--- config.mk ---
export PLATFORM = ihp-sg13g2
export DESIGN_NAME = score_sequencer
export DESIGN_NICKNAME = d
export VERILOG_FILES = /design/src/rtl/score_sequencer.sv
export SDC_FILE = /design/constraint.sdc
export NUM_CORES = 1
export LEC_CHECK = 0
export BUFFER_PORTS_ARGS = -buffer_cell sg13g2_buf_2
export CAP_MARGIN = 10
export CORE_MARGIN = 25
export CORE_UTILIZATION = 55
export CTS_CLUSTER_SIZE = 5
export DETAILED_ROUTE_END_ITERATION = 7
export GPL_TIMING_DRIVEN = 0
export PLACE_DENSITY = 0.74
export RECOVER_POWER = 25
export SLEW_MARGIN = 10
export SYNTH_ARGS = -nofsm -noshare
export SYNTH_HDL_FRONTEND = slang
export SYNTH_SLANG_ARGS = --single-unit
export TNS_END_PERCENT = 10
--- constraint.sdc ---
create_clock -name clk -period 1.9 [get_ports clk]
set_input_delay 0.19 -clock clk [delete_from_list [all_inputs] [get_ports clk]]
set_output_delay 0.19 -clock clk [all_outputs]
set_load 0.005 [all_outputs]
--- src/rtl/score_sequencer.sv ---
// score_sequencer
//   Score-update controller. Per-source pending counters queue point events from
//   the gold, diamond and monster sources. A round-robin arbiter picks one source,
//   and a serial BCD adder applies its point value one digit per cycle to a 4-digit
//   working score. The display copy loads only on startOfFrame, and never while an
//   add is in flight, so the display cannot show a half-added value.
//
//   Optional feature: define SCORE_EXTRA_LIFE_EN to build the extra-life detector.
//   Without it, extra_life is tied low.
//
// Ports
//   clk               system clock
//   resetN            asynchronous active-low reset
//   startOfFrame      one-cycle frame-start pulse; loads the display copy
//   game_clear        synchronous clear of score, display, queues, pointer, drop_err
//   player_eat_gold   gold event pulse     (GOLD_PTS units)
//   player_eat_dimond diamond event pulse  (DIAMOND_PTS units)
//   monster_killed    monster event pulse  (MONSTER_PTS units)
//   score_digits      displayed score, 4 BCD digits, thousands in [15:12]
//   score_updated     high for the one cycle in which an event completes
//   busy              adder active or any event still pending
//   drop_err          sticky: an event arrived at a saturated pending counter
//   extra_life        one-cycle pulse on a thousands-digit increment
module score_sequencer #(
   parameter int unsigned PEND_W      = 3,
   parameter int unsigned GOLD_PTS    = 2,
   parameter int unsigned DIAMOND_PTS = 1,
   parameter int unsigned MONSTER_PTS = 5
) (
   input  logic        clk,
   input  logic        resetN,
   input  logic        startOfFrame,
   input  logic        game_clear,
   input  logic        player_eat_gold,
   input  logic        player_eat_dimond,
   input  logic        monster_killed,
   output logic [15:0] score_digits,
   output logic        score_updated,
   output logic        busy,
   output logic        drop_err,
   output logic        extra_life
);

   typedef enum logic [2:0] {StIdle, StAdd0, StAdd1, StAdd2, StAdd3, StDone} state_e;

   localparam logic [PEND_W-1:0] PendMax    = {PEND_W{1'b1}};
   // Last-granted starts at monster so the first search begins at gold.
   localparam logic [1:0]        SrcMonster = 2'd2;

   state_e                  state_q, state_d;
   logic [2:0][PEND_W-1:0]  pend_q, pend_d;
   logic [1:0]              last_q, last_d;
   logic [1:0]              grant_q, grant_d;
   logic [3:0]              operand_q, operand_d;
   logic                    carry_q, carry_d;
   logic [15:0]             work_q, work_d;
   logic [15:0]             disp_q, disp_d;
   logic                    drop_q, drop_d;
   logic [2:0]              events;
   logic [2:0]              dec;
   logic                    any_pend;
   logic                    adding;
   logic [1:0]              cand;
   logic [1:0]              grant_sel;
   logic                    grant_found;
   logic [3:0]              operand_sel;
   logic [1:0]              digit_idx;
   logic [3:0]              digit_op;
   logic [4:0]              digit_sum;
`ifdef SCORE_EXTRA_LIFE_EN
   logic                    el_q, el_d;
`endif

   function automatic logic [1:0] next_src(input logic [1:0] s);
      return (s == 2'd2) ? 2'd0 : s + 2'd1;
   endfunction

   assign events   = {monster_killed, player_eat_dimond, player_eat_gold};
   assign any_pend = |pend_q;
   assign adding   = (state_q == StAdd0) || (state_q == StAdd1) ||
                     (state_q == StAdd2) || (state_q == StAdd3);

   // Round-robin search, starting one past the last granted source.
   always_comb begin
      cand        = last_q;
      grant_sel   = last_q;
      grant_found = 1'b0;
      for (int i = 0; i < 3; i++) begin
         cand = next_src(cand);
         if (!grant_found && (pend_q[cand] != '0)) begin
            grant_found = 1'b1;
            grant_sel   = cand;
         end
      end
   end

   always_comb begin
      case (grant_sel)
         2'd0:    operand_sel = 4'(GOLD_PTS);
         2'd1:    operand_sel = 4'(DIAMOND_PTS);
         default: operand_sel = 4'(MONSTER_PTS);
      endcase
   end

   always_comb begin
      case (state_q)
         StAdd1:  digit_idx = 2'd1;
         StAdd2:  digit_idx = 2'd2;
         StAdd3:  digit_idx = 2'd3;
         default: digit_idx = 2'd0;
      endcase
   end

   // Only the units digit receives the operand; higher digits just absorb carry.
   assign digit_op  = (state_q == StAdd0) ? operand_q : 4'd0;
   assign digit_sum = {1'b0, work_q[{digit_idx, 2'b00} +: 4]} + {1'b0, digit_op} +
                      {4'd0, carry_q};

   always_comb begin
      dec = '0;
      if (state_q == StDone) dec[grant_q] = 1'b1;
   end

   always_comb begin
      state_d   = state_q;
      pend_d    = pend_q;
      last_d    = last_q;
      grant_d   = grant_q;
      operand_d = operand_q;
      carry_d   = carry_q;
      work_d    = work_q;
      disp_d    = disp_q;
      drop_d    = drop_q;
`ifdef SCORE_EXTRA_LIFE_EN
      el_d      = el_q;
`endif

      // A simultaneous event and service on one counter leaves it unchanged.
      for (int i = 0; i < 3; i++) begin
         if (events[i] && !dec[i]) begin
            if (pend_q[i] == PendMax) drop_d = 1'b1;
            else                      pend_d[i] = pend_q[i] + PEND_W'(1);
         end else if (!events[i] && dec[i]) begin
            pend_d[i] = pend_q[i] - PEND_W'(1);
         end
      end

      case (state_q)
         StIdle: begin
            if (grant_found) begin
               grant_d   = grant_sel;
               operand_d = operand_sel;
               carry_d   = 1'b0;
`ifdef SCORE_EXTRA_LIFE_EN
               el_d      = 1'b0;
`endif
               state_d   = StAdd0;
            end
         end
         StAdd0, StAdd1, StAdd2, StAdd3: begin
            if (digit_sum > 5'd9) begin
               work_d[{digit_idx, 2'b00} +: 4] = 4'(digit_sum - 5'd10);
               carry_d                         = 1'b1;
            end else begin
               work_d[{digit_idx, 2'b00} +: 4] = digit_sum[3:0];
               carry_d                         = 1'b0;
            end
            case (state_q)
               StAdd0:  state_d = StAdd1;
               StAdd1:  state_d = StAdd2;
               StAdd2:  state_d = StAdd3;
               default: begin
                  state_d = StDone;
                  if (digit_sum > 5'd9) work_d = 16'h9999;
`ifdef SCORE_EXTRA_LIFE_EN
                  // A carry into a 9 saturates and leaves the digit unchanged.
                  el_d = carry_q && (work_q[15:12] != 4'd9);
`endif
               end
            endcase
         end
         StDone: begin
            last_d  = grant_q;
            state_d = StIdle;
         end
         default: state_d = StIdle;
      endcase

      if (startOfFrame && !adding) disp_d = work_q;

      if (game_clear) begin
         state_d = StIdle;
         pend_d  = '0;
         last_d  = SrcMonster;
         carry_d = 1'b0;
         work_d  = '0;
         disp_d  = '0;
         drop_d  = 1'b0;
`ifdef SCORE_EXTRA_LIFE_EN
         el_d    = 1'b0;
`endif
      end
   end

   always_ff @(posedge clk or negedge resetN) begin
      if (!resetN) begin
         state_q   <= StIdle;
         pend_q    <= '0;
         last_q    <= SrcMonster;
         grant_q   <= 2'd0;
         operand_q <= 4'd0;
         carry_q   <= 1'b0;
         work_q    <= '0;
         disp_q    <= '0;
         drop_q    <= 1'b0;
`ifdef SCORE_EXTRA_LIFE_EN
         el_q      <= 1'b0;
`endif
      end else begin
         state_q   <= state_d;
         pend_q    <= pend_d;
         last_q    <= last_d;
         grant_q   <= grant_d;
         operand_q <= operand_d;
         carry_q   <= carry_d;
         work_q    <= work_d;
         disp_q    <= disp_d;
         drop_q    <= drop_d;
`ifdef SCORE_EXTRA_LIFE_EN
         el_q      <= el_d;
`endif
      end
   end

   assign score_digits  = disp_q;
   assign score_updated = (state_q == StDone);
   assign busy          = (state_q != StIdle) || any_pend;
   assign drop_err      = drop_q;
`ifdef SCORE_EXTRA_LIFE_EN
   assign extra_life    = (state_q == StDone) && el_q;
`else
   assign extra_life    = 1'b0;
`endif

endmodule
Word-level counts from Yosys, hierarchy flattened

Cells that the tools add are included.

Register bits: 54
Input port bits: 7
Output and inout port bits: 20
Word-level logic and storage cells: 151

Add/subtract/negate cells: 13
Magnitude comparators: 6
Equal/unequal tests: 16
Shift-type cells: 4
Multiplexer cells: 57
Reduce and logical (&&, ||, !) cells: 44

Operators with widths:

| kind                     | count |
|---|---|
| $mux W16                 | 7 |
| $mux W3                  | 15 |
| $bwmux W16               | 2 |
| $shiftx A4 B6 Y16        | 2 |
| $reduce_bool A3 Y1       | 8 |
| $bmux W3 S2              | 3 |
| $mux W2                  | 8 |
| $shift A4 B6 Y16 const A | 1 |
| $shiftx A16 B5 Y4        | 1 |
| $eq A3 B3 Y1 const B     | 5 |
| $mux W1                  | 14 |
| $lt A2 B3 Y1 const B     | 4 |
| $ne A3 B3 Y1 const B     | 4 |
| $pmux W3 S2              | 2 |
| $logic_and A1 B1 Y1      | 10 |
| $reduce_and A2 Y1        | 5 |
| $add A3 B1 Y3 const B    | 3 |
| $logic_not A1 Y1         | 9 |
| $mux W9                  | 1 |
| $pmux W3 S3              | 1 |
| $reduce_or A9 Y1         | 1 |
| $sub A3 B1 Y3 const B    | 3 |
| $add A2 B1 Y2 const B    | 3 |
| $eq A2 B2 Y1 const B     | 3 |
| 19 further kinds         | 25 |

Longest topological paths before layout

Depth after elaboration: 15
Depth in mapped cells: 11
Gate-level depth less buffers: 8

Least setup slack after synthesis

OpenSTA, ideal clock, no wires.

Kind: register to register
Start point: register state_q[1]
End point: register work_q[14]
Setup time: 0.138 ns
Arrival: 1.413 ns
Data required time: 1.762 ns
Slack: 0.349 ns
Stages on the path, launching flop included: 11
Path buffers: 2
Clock period less this slack: 1.551 ns
Cells stage by stage: dfrbpq_1 buf_16 buf_16 nor2b_2 a22oi_1 nand4_1 a22oi_1 or3_2 and4_1 a22oi_1 a221oi_1

Longest elaborated chain between the ends: 13
Elaborated cells on any way between the ends: 25
Those cells by class: add/sub (4); order compare (1); eq/ne (4); shift (4); mux (9); reduce/logical (3)

RTL lines:

| element                                             | RTL line      | RTL |
|---|---|---|
| start: declaration                                  | 50            | `state_e state_q, state_d;` |
| start signal: assignment                            | 207           | `state_q <= StIdle;` |
| start signal: assignment                            | 220           | `state_q <= state_d;` |
| $eq A3 B3 Y1 / $eq A3 B2 Y1 (equally long branches) | 106, 148, 168 |  |
| $pmux W2 S3                                         | 106           | `case (state_q)` |
| $shiftx A16 B5 Y4                                   | 116           | `assign digit_sum = {1'b0, work_q[{digit_idx, 2'b00} +: 4]} + {1'b0, digit_op} +` |
| $add A4 B4 Y5                                       | 116           |  |
| $add A5 B1 Y5                                       | 116           |  |
| $sub A4 B4 Y4                                       | 162           | `work_d[{digit_idx, 2'b00} +: 4] = 4'(digit_sum - 5'd10);` |
| $shiftx A4 B6 Y16                                   | 162           |  |
| $bwmux W16                                          | 162           |  |
| $mux W16                                            | 161           | `if (digit_sum > 5'd9) begin` |
| $mux W16                                            | 174           | `if (digit_sum > 5'd9) work_d = 16'h9999;` |
| $mux W16                                            | 168           | `case (state_q)` |
| $mux W16                                            | 148           | `case (state_q)` |
| $mux W16                                            | 191           | `if (game_clear) begin` |
| end signal: assignment                              | 226           | `work_q <= work_d;` |
| end: declaration                                    | 56            | `logic [15:0] work_q, work_d;` |

Parallel ways exist; a longest one is shown, timed or not. The select of a mux whose other input is x is not followed.
A chain may end at the register's enable or synchronous reset.

Worst setup path in the final report

Start point: register state_q[2]
End point: register work_q[6]

Same word-level chain as after synthesis.

==> impl.org <==
** Timing
- The worst path uses 96.09% of the clock period.
- Number of max-fanout violations in the final report :: 0
- For the pin with the worst max-slew slack, the measured transition is between 0.2 and 0.3 ns.
- The count of endpoints failing hold in the final timing report is 0.
- Summed over all failing endpoints, the final setup total negative slack is 0 ns.
- The number of slew-limit violations in the final report is 0.
- For this run, the top clock speed supported by timing is 0.5477 GHz.
- The worst pin sits at a relative slew slack of approximately 90%.
- Across the routed clock network, the largest skew measured is 0.006030 ns.
- Setup violations remaining at the end of the flow were counted as 0.
- Final critical delay including setup and external delays :: 1.826 ns

** Synthesis
- Summed over all instances, the cell type with the most area after synthesis is sg13g2_dfrbpq_1.
- Portion of netlist area occupied by mux cells :: 2.504%
- Most common cell in the netlist :: sg13g2_dfrbpq_1
- Each instance of the synthesized netlist takes up on average 15.01 um^2.
- Register bit count reported by yosys :: 52
- Synthesis produced a netlist whose cell count is ~400.
- The synthesized netlist devotes about a fifth of its cell area to compound gates.
- Yosys attributes the largest share of cell area to sg13g2_dfrbpq_1 43%, sg13g2_a22oi_1 5.3%, sg13g2_a21oi_1 5.0%.
- Post-synthesis sequential area ratio :: ~43%
- Top post-synthesis cells by count :: 52 x sg13g2_dfrbpq_1, 34 x sg13g2_inv_1, 34 x sg13g2_nand2_1
- In the synthesized netlist the dominant register cell turns out to be sg13g2_dfrbpq_1.
- For this run, the number of Yosys warnings is 1.
- The number of nets handed over by synthesis was 403.
- Post-synthesis xor/xnor area fraction :: 1.954%
- After Yosys synthesis, and, or, nand and nor cells account for 24.76% of the synthesized area.
- Cell variety after synth :: 40
- After synthesis, the largest family of logic cells by area is simple AND/OR/NAND/NOR gates.
- The share of synthesized area in the top cell type comes to 42.87%.
- The mapped netlist covers between 5000 and 6000 um^2.

** Clock network
- Counting every sink on the clock net gives between 50 and 60.
- Clock transition at the registers of the reported paths :: 0.05 ns
- Counting along the longest clock path gives a buffer depth of 2.
- Level count of the clock H-tree :: 3
- Clock latency at the later pin of the worst-skew pair :: 0.24 ns
- Buffers inserted to repair hold after CTS numbered 0.
- Clock tree from TritonCTS :: built
- Number of buffers created by CTS :: 9
- CTS root buf :: sg13g2_buf_4

** Global routing
- Entering global routing, the biggest net connects 9 pins.
- Total routing resource utilization after global routing :: 7.306%
- The first global-routing pass estimated 19780 um of wire.
- Antenna violations before repair :: 0
- The total overflow left after global routing is 0.
- Number of global-route vias before repair :: 3065

** Floorplan
- The die is between 150 and 200 um tall.
- Initial Util :: between 50 and 60%
- Die X-Extent :: 154.0 um
- The initialized floorplan defines 27 standard-cell rows.
- Num tapcells :: 0
- Number of ports placed on the die boundary :: 27
- Core Area :: 10530 um^2
- Floorplan die area :: 23700 um^2

** Routing
- The routed layout has roughly 3200 vias.
- In the final routing, the length of wire on Metal2 measures 6211 um.
- Detailed routing placed a total of 1259 um of wire on Metal4.
- After detailed routing, the number of vias per cell comes to around 6.6.
- Final Routed Wirelength :: around 13000 um
- Pre-antenna DRT Iters :: 4
- Dividing the detail-routed wire length by the instance count gives 25.96 um.
- Initial detailed-routing violation count :: 310
- The count of nets left with antenna violations once routing finished came out at 0.
- Routed length on Metal3 :: approximately 5200 um
- After detailed routing, the number of remaining DRC violations is 0.

** Cells and area
- Share of post-route cells with drive strength above 1 :: 16.29%
- Finished Layout Cells :: 491
- Fill cell total of the finished layout :: 552
- The multi-input combinational cells in the finished layout cover a total of 2936 um^2.
- The net count of the finished layout is between 400 and 500.
- The repair_antennas step left the layout with diodes totalling 0.
- Once layout is complete, the utilization of the core stands at about two thirds.
- Sequential cell area :: 2553 um^2
- From synthesis to final layout, the design area changed by 15.20%.

** Pwr
- Power per cell area :: around 580 nW/um^2
- Leakage :: approximately 270 nW
- Largest vdd supply drop :: a little over 8 mV
- The completed layout was analyzed and its total power is between 3 and 4 mW.

** Placement
- Buffers placed on the I/O ports in this run total 25.
- Final GP Congestion :: 0.5507
- Post-detail-place hpwl :: 9457 um
- The number of placed instances, taps included, is 444.

** Critical path
- Data arrival at the endpoint of the critical path :: 1.95 ns
- Crit path required time :: 2.02 ns
- Worst setup SP type :: register
- Crit path max fanout :: 8
- STA classifies the critical path endpoint as a register.
- The critical path in this run is classified as register to register.

** Worst hold path
- Path class of the lowest-slack min-delay path :: input pin to register

** Run status
- Run status :: completed

** Job
- Max Cap Violations :: 0
==> flip-flops by register name, summed over array words and instances, names as in the netlist <==
signal	cells
grant_q	2
operand_q	2
score_digits	16
work_q	16
state_q	3
pend_q	9
last_q	2
carry_q	1
drop_err	1
==> worst paths after layout <==
check	start	cells after the start	endpoint	slack [ns]
setup / recovery	state_q[2]	14	work_q[6]	0.07
min in group asynchronous	resetN	2	state_q[0]	0.28
setup reg to reg	state_q[2]	14	work_q[6]	0.07
max in group asynchronous	resetN	4	pend_q[4]	1.07
hold reg to reg	work_q[1]	2	score_digits[1]	0.31
hold / removal	player_eat_gold	2	pend_q[1]	0.14
==> report_power, final <==
group          switching [mW]  internal (mW)  total [mW]
Clock                   0.251          0.181       0.432
Sequential              0.100           1.70        1.80
Combinational           0.935          0.812        1.75
==> per-stage QoR <==
step	setup WS (ns)	hold slack (ns)	instance area, um^2
after global routing	-0.04123	0.1244	6848
after floorplan	0.3489	0.2716	5944
final	0.07423	0.1391	6848
after detailed placement	-0.2206	0.2890	6338
after CTS	-0.003692	0.1271	6719
after global placement	0.02932	0.2868	6171
==> per-layer routing <==
metal / vias up / share of wire, % / global-route usage (%)
Metal1: 1622 / - / -
Metal5: - / 0.31 / 0
Metal2: 1447 / 49 / 19.02
Metal4: 2 / 9.9 / 0.8647
Metal3: 165 / 41 / 10.45
==> cells by family (layout without fill, tap and decap cells) <==
group           after synthesis  after routing
mux                           8              8
flops                        52             52
other cells                   1              1
buf+inv                      53            148
simple gates                163            163
compound gates              111            111
xor+xnor                      8              8
==> critical path: stages (launching register included) <==
cell and delay, ns:
sg13g2_dfrbpq_2 0.23, sg13g2_buf_8 0.09, sg13g2_buf_8 0.07, sg13g2_nor2_1 0.05, sg13g2_o21ai_1 0.14, sg13g2_nand4_1 0.16, sg13g2_buf_2 0.13, sg13g2_buf_1 0.09
sg13g2_and4_2 0.12, sg13g2_a21o_1 0.13, sg13g2_a221oi_1 0.15, sg13g2_buf_2 0.14, sg13g2_buf_1 0.07, sg13g2_nand3b_1 0.10, sg13g2_nand2b_1 0.06
==> cell type report <==
class / instances / area share (%)
buffer: 18 / 4.293
clock buffer: 9 / 1.908
clock inverter: 4 / 0.3180
inverter: 35 / 2.809
multi-input combinational: 290 / 42.87
sequential: 52 / 37.28
tie: 1 / 0.1060
timing repair buffer: 82 / 10.41
==> placed cells by master (no fill, tap or decap), types with 13 or more instances in the layout <==
master / n
sg13g2_buf_2: 31
sg13g2_buf_1: 54
sg13g2_o21ai_1: 25
sg13g2_nor2_1: 29
sg13g2_nand2_1: 34
sg13g2_dfrbpq_1: 49
sg13g2_a22oi_1: 29
sg13g2_nor3_1: 16
sg13g2_inv_1: 38
sg13g2_a21oi_1: 30
sg13g2_buf_4: 16
sg13g2_nand3_1: 18
sg13g2_a21o_1: 13
==> what timing repair did <==
item	in CTS	in global routing
setup endpoints to repair	21	28
pin swaps	7	10
resized for setup	9	11
setup buffers	25	10
Note: power is estimated with default switching activity, not from simulation.
